### config.mk
export PLATFORM = ihp-sg13g2
export DESIGN_NAME = nasti_stream_tx_flat
export DESIGN_NICKNAME = d
export VERILOG_FILES = /design/src/rtl/nasti_stream_pkg.sv /design/src/rtl/nasti_stream_channel.sv /design/src/rtl/nasti_stream_tx.sv /design/src/flat_wrapper.sv
export SDC_FILE = /design/constraint.sdc
export NUM_CORES = 1
export LEC_CHECK = 0
export BUFFER_PORTS_ARGS = -buffer_cell sg13g2_buf_2
export CAP_MARGIN = 20
export CORE_MARGIN = 20
export CORE_UTILIZATION = 45
export CTS_CLUSTER_SIZE = 7
export DETAILED_ROUTE_END_ITERATION = 8
export GPL_TIMING_DRIVEN = 0
export PLACE_DENSITY = 0.78
export SLEW_MARGIN = 20
export SYNTH_ARGS = -nofsm -noshare
export SYNTH_HDL_FRONTEND = slang
export SYNTH_SLANG_ARGS = --single-unit
### constraint.sdc
create_clock -name aclk -period 1.4 [get_ports aclk]
set_input_delay 0.14 -clock aclk [delete_from_list [all_inputs] [get_ports aclk]]
set_output_delay 0.14 -clock aclk [all_outputs]
set_load 0.02 [all_outputs]
### src/rtl/nasti_stream_pkg.sv
// Shared types and helpers for the NASTI stream transmitter and receiver.
package nasti_stream_pkg;

  typedef enum logic {
    IDLE = 1'b0,
    SEND = 1'b1
  } tx_state_t;

  localparam int MAX_BYTES          = 128;
  localparam int DEFAULT_DATA_WIDTH = 64;

  function automatic int bytes_of(input int data_width);
    return data_width / 8;
  endfunction

  function automatic int byte_shift(input int data_width);
    return $clog2(data_width / 8);
  endfunction

  localparam int DEFAULT_BYTES      = bytes_of(DEFAULT_DATA_WIDTH);
  localparam int DEFAULT_BYTE_SHIFT = byte_shift(DEFAULT_DATA_WIDTH);

  // The shift overflows to zero for a full 128-byte beat, so the mask becomes all ones.
  function automatic logic [MAX_BYTES-1:0] keep_mask(input logic [7:0] len_lsbs);
    return (MAX_BYTES'(2) << len_lsbs) - MAX_BYTES'(1);
  endfunction

endpackage

### src/rtl/nasti_stream_channel.sv
// NASTI stream channel: one AXI-stream style beat per t_valid && t_ready.
interface nasti_stream_channel #(
  parameter int ID_WIDTH   = 1,
  parameter int DEST_WIDTH = 1,
  parameter int USER_WIDTH = 1,
  parameter int DATA_WIDTH = 64
);
  logic                    t_valid;
  logic                    t_ready;
  logic [DATA_WIDTH-1:0]   t_data;
  logic [DATA_WIDTH/8-1:0] t_keep;
  logic [DATA_WIDTH/8-1:0] t_strb;
  logic                    t_last;
  logic [ID_WIDTH-1:0]     t_id;
  logic [DEST_WIDTH-1:0]   t_dest;
  logic [USER_WIDTH-1:0]   t_user;

  modport master (
    output t_valid, t_data, t_keep, t_strb, t_last, t_id, t_dest, t_user,
    input  t_ready
  );

  modport slave (
    input  t_valid, t_data, t_keep, t_strb, t_last, t_id, t_dest, t_user,
    output t_ready
  );
endinterface

### src/rtl/nasti_stream_tx.sv
// Frames a byte-length command plus a word feed into a stream packet with t_last and a partial final keep.
// One-cycle registered output; wr_ready drops combinationally while the output beat is stalled.
module nasti_stream_tx
  import nasti_stream_pkg::*;
#(
  parameter int ID_WIDTH   = 1,
  parameter int DEST_WIDTH = 1,
  parameter int USER_WIDTH = 1,
  parameter int DATA_WIDTH = 64,
  parameter int LEN_WIDTH  = 16
) (
  input  logic                  aclk,
  input  logic                  aresetn,
  input  logic                  cmd_valid,
  output logic                  cmd_ready,
  input  logic [LEN_WIDTH-1:0]  cmd_len,
  input  logic [ID_WIDTH-1:0]   cmd_id,
  input  logic [DEST_WIDTH-1:0] cmd_dest,
  input  logic [USER_WIDTH-1:0] cmd_user,
  input  logic                  wr_valid,
  output logic                  wr_ready,
  input  logic [DATA_WIDTH-1:0] wr_data,
  nasti_stream_channel.master   dest
);

  localparam int BYTES = bytes_of(DATA_WIDTH);
  localparam int SHIFT = byte_shift(DATA_WIDTH);

  tx_state_t             state_q, state_d;
  logic [LEN_WIDTH-1:0]  beats_left_q, beats_left_d;
  logic [BYTES-1:0]      last_keep_q, last_keep_d;
  logic [ID_WIDTH-1:0]   id_q, id_d;
  logic [DEST_WIDTH-1:0] dst_q, dst_d;
  logic [USER_WIDTH-1:0] user_q, user_d;

  logic                  t_valid_q, t_valid_d;
  logic [DATA_WIDTH-1:0] t_data_q, t_data_d;
  logic [BYTES-1:0]      t_keep_q, t_keep_d;
  logic                  t_last_q, t_last_d;
  logic [ID_WIDTH-1:0]   t_id_q, t_id_d;
  logic [DEST_WIDTH-1:0] t_dest_q, t_dest_d;
  logic [USER_WIDTH-1:0] t_user_q, t_user_d;

  logic       cmd_fire;
  logic       data_fire;
  logic       last_beat;
  logic [7:0] len_lsbs;

  assign cmd_ready = (state_q == IDLE);
  assign wr_ready  = (state_q == SEND) && (!t_valid_q || dest.t_ready);
  assign cmd_fire  = cmd_valid && cmd_ready;
  assign data_fire = wr_valid && wr_ready;
  assign last_beat = (beats_left_q == '0);
  assign len_lsbs  = 8'(cmd_len % LEN_WIDTH'(BYTES));

  always_comb begin
    state_d      = state_q;
    beats_left_d = beats_left_q;
    last_keep_d  = last_keep_q;
    id_d         = id_q;
    dst_d        = dst_q;
    user_d       = user_q;
    t_valid_d    = t_valid_q;
    t_data_d     = t_data_q;
    t_keep_d     = t_keep_q;
    t_last_d     = t_last_q;
    t_id_d       = t_id_q;
    t_dest_d     = t_dest_q;
    t_user_d     = t_user_q;

    case (state_q)
      IDLE: begin
        if (cmd_fire) begin
          state_d      = SEND;
          beats_left_d = cmd_len >> SHIFT;
          last_keep_d  = BYTES'(keep_mask(len_lsbs));
          id_d         = cmd_id;
          dst_d        = cmd_dest;
          user_d       = cmd_user;
        end
      end
      SEND: begin
        if (data_fire) begin
          if (last_beat) begin
            state_d = IDLE;
          end else begin
            beats_left_d = beats_left_q - LEN_WIDTH'(1);
          end
        end
      end
      default: state_d = IDLE;
    endcase

    // A load in the same cycle as a drain simply replaces the outgoing beat.
    if (data_fire) begin
      t_valid_d = 1'b1;
      t_data_d  = wr_data;
      t_keep_d  = last_beat ? last_keep_q : '1;
      t_last_d  = last_beat;
      t_id_d    = id_q;
      t_dest_d  = dst_q;
      t_user_d  = user_q;
    end else if (t_valid_q && dest.t_ready) begin
      t_valid_d = 1'b0;
    end
  end

  always_ff @(posedge aclk or negedge aresetn) begin
    if (!aresetn) begin
      state_q      <= IDLE;
      beats_left_q <= '0;
      last_keep_q  <= '0;
      id_q         <= '0;
      dst_q        <= '0;
      user_q       <= '0;
      t_valid_q    <= 1'b0;
      t_data_q     <= '0;
      t_keep_q     <= '0;
      t_last_q     <= 1'b0;
      t_id_q       <= '0;
      t_dest_q     <= '0;
      t_user_q     <= '0;
    end else begin
      state_q      <= state_d;
      beats_left_q <= beats_left_d;
      last_keep_q  <= last_keep_d;
      id_q         <= id_d;
      dst_q        <= dst_d;
      user_q       <= user_d;
      t_valid_q    <= t_valid_d;
      t_data_q     <= t_data_d;
      t_keep_q     <= t_keep_d;
      t_last_q     <= t_last_d;
      t_id_q       <= t_id_d;
      t_dest_q     <= t_dest_d;
      t_user_q     <= t_user_d;
    end
  end

  assign dest.t_valid = t_valid_q;
  assign dest.t_data  = t_data_q;
  assign dest.t_keep  = t_keep_q;
  assign dest.t_strb  = t_keep_q;
  assign dest.t_last  = t_last_q;
  assign dest.t_id    = t_id_q;
  assign dest.t_dest  = t_dest_q;
  assign dest.t_user  = t_user_q;

endmodule

### src/flat_wrapper.sv
// flat-port wrapper written by rule: the top's interface ports become plain ports
module nasti_stream_tx_flat import nasti_stream_pkg::*;
#(
  parameter int ID_WIDTH   = 1,
  parameter int DEST_WIDTH = 1,
  parameter int USER_WIDTH = 1,
  parameter int DATA_WIDTH = 64,
  parameter int LEN_WIDTH  = 16
)
  (aclk, aresetn, cmd_valid, cmd_ready, cmd_len, cmd_id, cmd_dest, cmd_user, wr_valid, wr_ready, wr_data, dest_t_valid, dest_t_data, dest_t_keep, dest_t_strb, dest_t_last, dest_t_id, dest_t_dest, dest_t_user, dest_t_ready);
  nasti_stream_channel #(.ID_WIDTH(ID_WIDTH), .DEST_WIDTH(DEST_WIDTH), .USER_WIDTH(USER_WIDTH), .DATA_WIDTH(DATA_WIDTH)) dest_i ();
  input  logic aclk;
  input  logic aresetn;
  input  logic cmd_valid;
  output logic cmd_ready;
  input  logic [LEN_WIDTH-1:0] cmd_len;
  input  logic [ID_WIDTH-1:0] cmd_id;
  input  logic [DEST_WIDTH-1:0] cmd_dest;
  input  logic [USER_WIDTH-1:0] cmd_user;
  input  logic wr_valid;
  output logic wr_ready;
  input  logic [DATA_WIDTH-1:0] wr_data;
  output wire logic [$bits(dest_i.t_valid)-1:0] dest_t_valid;
  output wire logic [$bits(dest_i.t_data)-1:0] dest_t_data;
  output wire logic [$bits(dest_i.t_keep)-1:0] dest_t_keep;
  output wire logic [$bits(dest_i.t_strb)-1:0] dest_t_strb;
  output wire logic [$bits(dest_i.t_last)-1:0] dest_t_last;
  output wire logic [$bits(dest_i.t_id)-1:0] dest_t_id;
  output wire logic [$bits(dest_i.t_dest)-1:0] dest_t_dest;
  output wire logic [$bits(dest_i.t_user)-1:0] dest_t_user;
  input wire logic [$bits(dest_i.t_ready)-1:0] dest_t_ready;
  assign dest_t_valid = dest_i.t_valid;
  assign dest_t_data = dest_i.t_data;
  assign dest_t_keep = dest_i.t_keep;
  assign dest_t_strb = dest_i.t_strb;
  assign dest_t_last = dest_i.t_last;
  assign dest_t_id = dest_i.t_id;
  assign dest_t_dest = dest_i.t_dest;
  assign dest_t_user = dest_i.t_user;
  assign dest_i.t_ready = dest_t_ready;
  nasti_stream_tx #(.ID_WIDTH(ID_WIDTH), .DEST_WIDTH(DEST_WIDTH), .USER_WIDTH(USER_WIDTH), .DATA_WIDTH(DATA_WIDTH), .LEN_WIDTH(LEN_WIDTH)) u_core (.aclk(aclk), .aresetn(aresetn), .cmd_valid(cmd_valid), .cmd_ready(cmd_ready), .cmd_len(cmd_len), .cmd_id(cmd_id), .cmd_dest(cmd_dest), .cmd_user(cmd_user), .wr_valid(wr_valid), .wr_ready(wr_ready), .wr_data(wr_data), .dest(dest_i));
endmodule
==> summary.md, run 1 <==
| Metric | Value |
|---|---|
| Antenna diode count | 0 |
| DR pass1 iterations | 4 |
| First-pass GRT wire length | around 30,000 um |
| CP Buf/Inv Count | 5 |
| Worst setup EP type | register |
| Vias | a little under 4k |
| Area Overhead vs Synth | 45.3% |
| Max-fanout violation count | 1 |
| Worst setup SP type | register |
| Top Family by Delay on Critical Path | buffers and inverters |
| Post-Syn Area | 8070 sq um |
| Sw Share | 20.1% |
| Total die area | between 30,000 and 40,000 sq um |
| Number of port buffers | 174 |
| Net Switching | about 1.5 mW |
| Max cap viols | 0 |
| Max-slew violations | 0 |
| Slowest CP cell | dfrbpq_2 |
| # H-tree levels | 4 |
| Sequential Power Share | approximately 63% |
| Vias in the first global route | 3,974 |
| Antenna violations before repair | 0 |
| Arr. time, crit path | 1590 ps |
| Final Util | about 70% |
| Post-synth top area cell | dfrbpq_1 |
| Total power | 7.66 mW |
| Final hold viol count | 0 |
| End of the worst hold path | u_core.beats_left_q[2]$_DFFE_PN0P_ |
| Worst VDD drop | around 6200 uV |
| DPL Wire Length | around 15,000 um |
| Share of cells above drive strength 1 | roughly 34% |
| Largest net degree at the start of global routing | 17 |
| Drt wl/cell | 30.0 um |
| Combinational group share of total power | between 10% and 20% |
| # nets final | 764 |
| GR Util All Layers | 8.70% |
| Top cell type's share of synthesized area | 63.7% |
| Dpl ws | -317 ps |
| Clk sinks | roughly 110 |
| Hold Path Cell Cnt | 3 |
| Failing checks | fanout limit |
| RR Endpoint | u_core.beats_left_q[10]$_DFFE_PN0P_ |
| Clk buf depth | 2 |
| Minimum clock period | 1380 ps |
| Yosys reg bits | 105 |
| Tapcells inserted | 0 |
| Gpl congestion | roughly 0.62 |
| Chain of cells forming the critical path | buf_16, nor4_2, buf_2, buf_2, and3_1, a21oi_2, buf_1, buf_2, o21ai_1, nand2_1 |
| Antenna Nets Post-Route | 0 |
| CTS tree | built |
| Post-synth cell types | 26 |
| Tcrit/Tclk final | around 99% |
| Clk slew on worst S/H paths | approximately 40 ps |
| TritonCTS Buffers | 17 |
| Hold slack final | 33.2 ps |
| Pin slew with the least headroom to its limit | 290 ps |
| Hold Crit Class | input pin to register |
| Sequential element share of the synthesized area | 63.7% |
| Reg2reg setup slack | roughly 20 ps |
| First DRT Iteration DRCs | 229 |
| Core area | 17,100 sq um |
| CTS Root Cell | buf_4 |
| Min-delay src | cmd_len[5] |
| Commonest non-fill, non-tap cell in the layout | buf_2 |
| Fmax | between 0.7 and 0.8 GHz |
| RSZ-0062 raised after global routing | true |
| Syn_nets | around 450 |
| DIE HEIGHT | between 150 and 200 um |
| Design Area, Final | 11,700 sq um |
| Commonest cells after routing, fill and taps aside | buf_2 (188), dfrbpq_1 (103), mux2_1 (71) |
| # rows | 34 |
| CP max stage delay | 210 ps |
| Placed cell area | a little under 10,000 sq um |
| Relative slew slack | about nine tenths |
| I/O Pins | roughly 180 |
| Data required, critical path | between 1500 and 2000 ps |
| Starting density of the core | 47.1% |
| Int Pwr | roughly 6.1 mW |
| Ys Warns | 1 |
| Clk Latency, worst-skew pair | roughly 330 ps |
| R2R Path Start | u_core.beats_left_q[0]$_DFFE_PN0P_ |
| P_leak | between 400 and 500 nW |
| Class of the most critical setup path | register to register |
| Worst Reg-to-Reg Cells | 10 |
| Final setup viols | 0 |
| Via density | between 5 and 6 |
| Post-Route Skew | 4.73 ps |
| Most used cell, CP | buf_2 |
| Fin worst setup slack | around 20 ps |
| CP max FO | 8 |
| Top cells by area, synth | dfrbpq_1 (64%), mux2_1 (16%), o21ai_1 (3.1%) |
| Synth Instances | ~360 |
| Status | finished with violations |
| Die width | about 170 um |
| Power Density | 653 nW/um^2 |
| Global route overflow | 0 |
| DRT Wirelength | approximately 20,000 um |
| Remaining DRCs | 0 |
| Avg Inst Size Synth | 22.2 sq um |
| Clock share of power | between 20% and 30% |
-- cells in the mapped netlist --
library cell and count:
a21o_1 2, a21oi_1 23, a22oi_1 4, and2_1 6, and3_1 4, buf_1 20, buf_2 4, buf_4 1
buf_8 2, dfrbpq_1 105, inv_1 22, mux2_1 71, mux2_2 1, nand2_1 14, nand2b_1 6, nand3_1 13
nand3b_1 1, nand4_1 3, nor2_1 14, nor2_2 1, nor2b_1 3, nor3_1 11, nor4_1 2, nor4_2 1
o21ai_1 28, or2_1 2
-- power by group through the flow --
stage          logic [mW]  registers (mW)  clock network [mW]
3_3_place_gp         1.05            4.80                   0
4_1_cts              1.23            4.77                1.62
2_1_floorplan       0.430            4.94                   0
5_1_grt              1.38            4.82                1.71
3_5_place_dp         1.10            4.80                   0
6_report             1.28            4.79                1.59
-- final cells by class --
| type | count | area, sq um |
|---|---|---|
| sequential | 105 | 5150 |
| clock inverter | 7 | 38.1 |
| timing repair buffer | 295 | 3200 |
| multi-input combinational | 210 | 2610 |
| clock buffer | 17 | 392 |
| fill | 754 | 5420 |
| buffer | 25 | 214 |
| inverter | 22 | 120 |
-- logic make-up (layout without fill, tap and decap cells) --
logic type | count (synthesis) | in the layout | synth area share, %
AOI/OAI and AO/OA | 57 | 57 | 6.58
buffers and inverters | 49 | 366 | 4.50
DFF | 105 | 105 | 63.7
muxes | 72 | 72 | 16.2
and+or+nand+nor | 81 | 81 | 8.99
-- metrics by stage --
step,std cells,TNS [ps]
2_1_floorplan,364,0
3_3_place_gp,538,-24320
3_5_place_dp,573,-10050
4_1_cts,663,0
5_1_grt,681,-239
6_report,681,0
-- worst max path at each step --
stage	from	to	depth (start not counted)
4_1_cts	u_core.state_q$_DFF_PN0_	u_core.dest.t_data[12]$_DFFE_PN0P_	7
6_report	u_core.beats_left_q[0]$_DFFE_PN0P_	u_core.beats_left_q[10]$_DFFE_PN0P_	10
2_1_floorplan	u_core.beats_left_q[0]$_DFFE_PN0P_	u_core.dest.t_keep[0]$_DFFE_PN0P_	8
5_1_grt	u_core.beats_left_q[0]$_DFFE_PN0P_	u_core.dest.t_keep[1]$_DFFE_PN0P_	10
3_3_place_gp	aresetn	u_core.dest.t_data[27]$_DFFE_PN0P_	1
3_5_place_dp	u_core.beats_left_q[0]$_DFFE_PN0P_	u_core.dest.t_keep[1]$_DFFE_PN0P_	11
-- metal layers --
layer   global-route usage, %  wire (um)
Metal2                   23.3      11700
Metal3                   12.7       8200
Metal4                 0.0892        551
Metal5                      0          0
-- sequential cells by signal, summed over array words and instances, names as in the netlist --
signal,count
u_core.beats_left_q,16
u_core.dest.t_data,64
u_core.dest.t_dest,1
u_core.dest.t_id,1
u_core.dest.t_keep,8
u_core.dest.t_last,1
u_core.dest.t_user,1
u_core.dest.t_valid,1
u_core.dst_q,1
u_core.id_q,1
u_core.last_keep_q,8
u_core.state_q,1
u_core.user_q,1
-- worst min-delay path, stage by stage --
cell     delay [ps]
buf_2            60
o21ai_1          80
a21oi_1          60
-- repair_timing --
| action | in CTS | in global routing |
|---|---|---|
| hold endpoints to repair | 57 | 10 |
| endpoints found under the setup margin | 49 | 47 |
| hold buffers | 57 | 10 |
| gates resized for setup | 18 | 24 |
| pin swaps | 1 | 6 |
| setup buffers | 10 | 11 |
No activity file was read; power rests on OpenSTA's default activity.
==> run 2: changes to the inputs <==
--- a/constraint.sdc
+++ b/constraint.sdc
@@ -3,2 +3,2 @@
 set_output_delay 0.14 -clock aclk [all_outputs]
-set_load 0.02 [all_outputs]
+set_load 0.05 [all_outputs]
==> run 2 against run 1 <==
Largest power group unchanged. Sequential power about the same. The flow still finishes with violations (fanout limit). Register-to-register slack better by 30 ps. Combinational power up 27%.
==> summary.md, run 2 (same netlist as run 1, synthesis figures left out) <==
| Metric | Value |
|---|---|
| Net Switching | 1.87 mW (+22%) |
| Worst VDD drop | 6180 uV (+0.39%) |
| Commonest non-fill, non-tap cell in the layout | buf_2 |
| Gpl congestion | 0.621 (unchanged) |
| Total die area | 30,300 sq um (unchanged) |
| Max-slew violations | 0 (unchanged) |
| # nets final | 764 (unchanged) |
| Routed Metal3 length | 8210 um (+0.16%) |
| Remaining DRCs | 0 (unchanged) |
| Relative slew slack | 88.9% (+0.48 points) |
| Antenna diode count | 0 (unchanged) |
| P_leak | 447 nW (-0.13%) |
| Placed cell area | 9900 sq um (unchanged) |
| Worst setup EP type | register |
| Worst setup SP type | register |
| # H-tree levels | 4 (unchanged) |
| First-pass GRT wire length | 29,700 um (+0.12%) |
| Fmax | 0.742 GHz (+2.3%) |
| CTS Root Cell | buf_4 |
| Most used cell, CP | buf_2 |
| WL Metal2 | 11,600 um (-1.1%) |
| Tapcells inserted | 0 (unchanged) |
| Class of the most critical setup path | register to register |
| Data required, critical path | 1610 ps (about the same) |
| Drt wl/cell | 30.1 um (+0.17%) |
| # rows | 34 (unchanged) |
| Largest net degree at the start of global routing | 17 (unchanged) |
| DPL Wire Length | 14,600 um (unchanged) |
| Finished Layout Cells | 681 (unchanged) |
| Pin slew with the least headroom to its limit | 277 ps (-12.1 ps) |
| Metal4 wire length | 689 um (+25%) |
| CP max FO | 8 (unchanged) |
| Dpl cells | 573 (unchanged) |
| Post-Route Skew | 4.65 ps (-0.0760 ps) |
| I/O Pins | 175 (unchanged) |
| Chain of cells forming the critical path | buf_16, nor4_2, buf_2, buf_2, and3_1, a21oi_2, buf_1, buf_2, o21ai_1, nand2_1 |
| Filler cells | 753 (-0.13%) |
| Share of cells above drive strength 1 | 34.1% (+0.15 points) |
| Die width | 174 um (unchanged) |
| Storage cell area | 5150 sq um (unchanged) |
| Clk sinks | 105 (unchanged) |
| DIE HEIGHT | 174 um (unchanged) |
| Combinational group share of total power | 20.3% (+3.6 points) |
| Slowest CP cell | dfrbpq_2 |
| Power Density | 681 nW/um^2 (+4.4%) |
| Multi-input logic area | 2610 sq um (unchanged) |
| Minimum clock period | 1350 ps (-31.5 ps) |
| Area Overhead vs Synth | 45.4% (about the same) |
| Global route overflow | 0 (unchanged) |
| RSZ-0062 raised after global routing | true |
| Clk slew on worst S/H paths | 40 ps (about the same) |
| Final setup viols | 0 (unchanged) |
| Clock share of power | 19.8% (-0.9 points) |
| Vias in the first global route | 3,976 (+0.050%) |
| Sequential Power Share | 59.9% (-2.7 points) |
| GR Util All Layers | 8.71% (+0.013 points) |
| Core area | 17,100 sq um (unchanged) |
| Arr. time, crit path | 1560 ps (-30 ps) |
| First DRT Iteration DRCs | 221 (-3.5%) |
| Int Pwr | 6.12 mW (+0.13%) |
| Tcrit/Tclk final | 96.3% (-2.2 points) |
| Hold Crit Class | input pin to register |
| Via density | 5.84 (+0.94%) |
| Status | finished with violations |
| CTS tree | built |
| Vias | 3,979 (+0.94%) |
| DRT Wirelength | 20,500 um (+0.17%) |
| Final hold viol count | 0 (unchanged) |
| Max cap viols | 0 (unchanged) |
| Antenna violations before repair | 0 (unchanged) |
| Clk buf depth | 2 (unchanged) |
| Failing checks | fanout limit |
| Design Area, Final | 11,700 sq um (about the same) |
| Starting density of the core | 47.1% (unchanged) |
| Clk Latency, worst-skew pair | 330 ps (about the same) |
| Sw Share | 23.4% (+3.3 points) |
| TritonCTS Buffers | 17 (unchanged) |
| Max-fanout violation count | 1 (unchanged) |
| Commonest cells after routing, fill and taps aside | buf_2 (188), dfrbpq_1 (103), mux2_1 (71) |
| Number of port buffers | 174 (unchanged) |
| CP max stage delay | 210 ps (about the same) |
| DR pass1 iterations | 4 (unchanged) |
| Max reg flops | 64 (unchanged) |
| Antenna Nets Post-Route | 0 (unchanged) |
run 2: cell count changes in the layout (fill, tap and decap cells not counted):
cell	change
buf_1	-1
buf_4	+1
run 2: timing repair:
action | in CTS | in global routing
setup endpoints to repair | 50 | 47
endpoints found under the hold margin | 57 | 10
setup buffers | 10 | 11
gates resized for setup | 20 | 24
hold buffers | 57 | 10
pin swaps | 1 | 6
run 2: stage by stage:
step | power [mW] | hold slack (ps) | setup TNS [ps] | setup slack (ps) | util, %
floorplan | 5.70 | 237 | 0 | 134 | -
global placement | 6.19 | 273 | -24320 | -258 | 56.3
detailed placement | 6.25 | 287 | -10050 | -317 | 57.8
CTS | 7.97 | 0.0472 | 0 | 0.131 | 66.4
global route | 8.25 | 17.1 | -132 | -32.4 | 68.4
finish | 8.00 | 33.3 | 0 | 51.6 | 68.4
run 2: cell type report:
| cell class | count | area share (%) |
|---|---|---|
| plain buffers | 25 | 1.84 |
| clock buffers | 17 | 3.34 |
| clock inverters | 7 | 0.325 |
| inverters | 22 | 1.02 |
| multi-input cells | 210 | 22.3 |
| flip-flops and latches | 105 | 43.9 |
| repair buffers | 295 | 27.3 |
run 2: final timing paths:
path	from	to	slack [ps]	cells past startpoint
min in group asynchronous	aresetn	u_core.dest.t_data[49]$_DFFE_PN0P_	310	3
max in group asynchronous	aresetn	u_core.dest.t_data[26]$_DFFE_PN0P_	500	5
worst max-delay path	u_core.beats_left_q[0]$_DFFE_PN0P_	u_core.beats_left_q[10]$_DFFE_PN0P_	50	10
worst min-delay path	cmd_len[3]	u_core.beats_left_q[0]$_DFFE_PN0P_	30	3
worst max register to register	u_core.beats_left_q[0]$_DFFE_PN0P_	u_core.beats_left_q[10]$_DFFE_PN0P_	50	10
worst min register to register	u_core.dest.t_keep[0]$_DFFE_PN0P_	u_core.dest.t_keep[0]$_DFFE_PN0P_	300	2
run 2: power groups by stage:
stage               Clock [mW]  Sequential, mW  Combinational (mW)
global route              1.71            4.82                1.72
global placement             0            4.80                1.39
detailed placement           0            4.80                1.44
floorplan                    0            5.27               0.433
finish                    1.59            4.79                1.62
CTS                       1.62            4.77                1.57
run 2: routing by layer:
layer	global-route usage (%)	share of wire, %
Metal2	23.3	57
Metal3	12.7	40
Metal4	0.0892	3.4
Metal5	0	0.059
run 2: worst max-delay path, delay by kind of cell, from the launching register on:
family                 cells  cell delay [ps]
AND/OR/NAND/NOR            3              330
buffers and inverters      5              550
AO/OA/AOI/OAI              2              130
flip-flops                 1              210
==> run 3: changes to the inputs <==
RECOVER_POWER = 50   (was not set)
==> run 3 against run 2 <==
Fmax is essentially flat. Worst hold slack lost 2.9 ps. Critical path depth is the same. Global-route usage is the same. Total power shrank 0.68%. Sequential share of layout area grew 0.37 points. Clock skew is essentially flat. Sequential cell count is the same. The run still ends with fanout limit unresolved. Count of clock-buffer cells in the layout is the same. Via count shrank 0.73%. Non-clock buffer count is the same.
==> summary.md, run 3 (same netlist as run 1, synthesis figures left out) <==
| Metric | Value |
|---|---|
| Hold Crit Class | input pin to register |
| Dpl ws | -317 ps (unchanged) |
| Antenna diode count | 0 (unchanged) |
| Max reg flops | 64 (unchanged) |
| DPL Wire Length | 14,600 um (unchanged) |
| Slowest CP cell | dfrbpq_2 |
| WL Metal2 | 11,400 um (-1.5%) |
| Worst Reg-to-Reg Cells | 10 (unchanged) |
| Clk slew on worst S/H paths | 40 ps (about the same) |
| Sw Share | 23.5% (+0.095 points) |
| Post-Route Skew | 4.85 ps (+0.197 ps) |
| Top Family by Delay on Critical Path | buffers and inverters |
| DR pass1 iterations | 4 (unchanged) |
| First-pass GRT wire length | 29,700 um (unchanged) |
| CP max FO | 8 (unchanged) |
| Tapcells inserted | 0 (unchanged) |
| Remaining DRCs | 0 (unchanged) |
| GR Util All Layers | 8.71% (unchanged) |
| Combinational group share of total power | 19.8% (-0.5 points) |
| Clk sinks | 105 (unchanged) |
| Routed Metal3 length | 8140 um (-0.87%) |
| Most used cell, CP | buf_2 |
| Total die area | 30,300 sq um (unchanged) |
| Arr. time, crit path | 1560 ps (about the same) |
| I/O Pins | 175 (unchanged) |
| Worst setup EP type | register |
| Minimum clock period | 1350 ps (-0.171 ps) |
| Net Switching | 1.87 mW (-0.28%) |
| Commonest cells after routing, fill and taps aside | buf_2 (134), buf_1 (109), dfrbpq_1 (103) |
| R2R Path Start | u_core.beats_left_q[0]$_DFFE_PN0P_ |
| Final setup viols | 0 (unchanged) |
| Clk buf depth | 2 (unchanged) |
| DIE HEIGHT | 174 um (unchanged) |
| Final hold viol count | 0 (unchanged) |
| Vias in the first global route | 3,976 (unchanged) |
| Worst setup SP type | register |
| CP max stage delay | 210 ps (about the same) |
| Core area | 17,100 sq um (unchanged) |
| Class of the most critical setup path | register to register |
| Die width | 174 um (unchanged) |
| Global route overflow | 0 (unchanged) |
| Antenna Nets Post-Route | 0 (unchanged) |
| Via density | 5.80 (-0.73%) |
| Final Util | 67.9% (-0.57 points) |
| Clk Latency, worst-skew pair | 330 ps (about the same) |
| P_leak | 446 nW (about the same) |
| Gpl congestion | 0.621 (unchanged) |
| # rows | 34 (unchanged) |
| Design Area, Final | 11,600 sq um (-0.83%) |
| End of the worst hold path | u_core.beats_left_q[0]$_DFFE_PN0P_ |
| Reg2reg setup slack | 50 ps (about the same) |
| Relative slew slack | 88.9% (about the same) |
| Max cap viols | 0 (unchanged) |
| Starting density of the core | 47.1% (unchanged) |
| Int Pwr | 6.07 mW (-0.80%) |
| DRT Wirelength | 20,300 um (-0.78%) |
| Status | finished with violations |
| Sequential Power Share | 60.2% (+0.3 points) |
| Min-delay src | cmd_len[3] |
| Fmax | 0.742 GHz (about the same) |
| Hold Path Cell Cnt | 3 (unchanged) |
| Tcrit/Tclk final | 96.3% (about the same) |
| RSZ-0062 raised after global routing | true |
| Clock share of power | 20.0% (+0.2 points) |
| Area Overhead vs Synth | 44.2% |
| Power Density | 682 nW/um^2 (+0.16%) |
| Number of port buffers | 174 (unchanged) |
| CP Buf/Inv Count | 5 (unchanged) |
| Fin worst setup slack | 51.8 ps (+0.171 ps) |
| Metal4 wire length | 770 um (+12%) |
| Max-slew violations | 0 (unchanged) |
| Vias | 3,950 (-0.73%) |
| Share of cells above drive strength 1 | 26.1% (-7.9 points) |
| Placed cell area | 9900 sq um (unchanged) |
| # H-tree levels | 4 (unchanged) |
| CTS tree | built |
| Hold slack final | 30.5 ps (-2.87 ps) |
| Antenna violations before repair | 0 (unchanged) |
| Max-fanout violation count | 1 (unchanged) |
| First DRT Iteration DRCs | 193 (-13%) |
| Filler cells | 779 (+3.5%) |
| Data required, critical path | 1620 ps (about the same) |
| Chain of cells forming the critical path | buf_16, nor4_2, buf_2, buf_2, and3_1, a21oi_2, buf_2, buf_4, o21ai_1, a21o_1 |
| Failing checks | fanout limit |
| Commonest non-fill, non-tap cell in the layout | buf_2 |
| # nets final | 764 (unchanged) |
| Worst VDD drop | 6170 uV (about the same) |
| Drt wl/cell | 29.8 um (-0.78%) |
| CTS Root Cell | buf_4 |
| RR Endpoint | u_core.beats_left_q[6]$_DFFE_PN0P_ |
| Pin slew with the least headroom to its limit | 277 ps (+0.000715 ps) |
| Largest net degree at the start of global routing | 17 (unchanged) |
| TritonCTS Buffers | 17 (unchanged) |
## run 3: worst max-delay path by stage
stage,from,end,slack (ps),cells past startpoint
after detailed placement,u_core.beats_left_q[0]$_DFFE_PN0P_,u_core.dest.t_keep[1]$_DFFE_PN0P_,-320,11
after global placement,aresetn,u_core.dest.t_data[27]$_DFFE_PN0P_,-260,1
after floorplan,u_core.dest.t_valid$_DFFE_PN0P_,u_core.dest.t_data[0]$_DFFE_PN0P_,130,6
after global routing,u_core.beats_left_q[0]$_DFFE_PN0P_,u_core.dest.t_keep[1]$_DFFE_PN0P_,-30,10
final,u_core.beats_left_q[0]$_DFFE_PN0P_,u_core.beats_left_q[6]$_DFFE_PN0P_,50,10
after CTS,u_core.state_q$_DFF_PN0_,u_core.dest.t_data[12]$_DFFE_PN0P_,0.1,7
## run 3: layout make-up
type	count	area (sq um)	area share, %
Multi-Input combinational cell	210	2610	22.5
Timing Repair Buffer	295	3110	26.7
Sequential cell	105	5150	44.2
Clock buffer	17	392	3.37
Buffer	25	216	1.86
Inverter	22	120	1.03
Clock inverter	7	38.1	0.327
## run 3: what timing repair did
item	in CTS	in global routing
resized for setup	20	24
pin swaps	1	6
hold buffers	57	10
setup buffers	10	11
endpoints found under the hold margin	57	10
setup endpoints to repair	50	47
## run 3: tightest hold or removal path, cell delays in order
cell and delay [ps]:
buf_2 50, nor2_1 40, a22oi_1 60
## run 3: power groups by stage
stage / sequential [mW] / clock [mW] / combinational (mW)
final: 4.78 / 1.59 / 1.57
after global placement: 4.80 / 0 / 1.39
after CTS: 4.77 / 1.62 / 1.57
after floorplan: 5.27 / 0 / 0.433
after global routing: 4.82 / 1.71 / 1.67
after detailed placement: 4.80 / 0 / 1.44
## run 3: stage by stage
| stage | setup TNS [ps] | total power [mW] | cells |
|---|---|---|---|
| floorplan | 0 | 5.70 | 364 |
| global placement | -24320 | 6.19 | 538 |
| detailed placement | -10050 | 6.25 | 573 |
| CTS | 0 | 7.97 | 663 |
| global route | -132 | 8.20 | 681 |
| finish | 0 | 7.94 | 681 |
## run 3: layer usage
| layer | GRT usage (%) | vias up | part of all wire, % |
|---|---|---|---|
| Metal1 | - | 1968 | - |
| Metal2 | 23.3 | 1844 | 56 |
| Metal3 | 12.7 | 135 | 40 |
| Metal4 | 0.0892 | 3 | 3.8 |
| Metal5 | 0 | - | 0.064 |
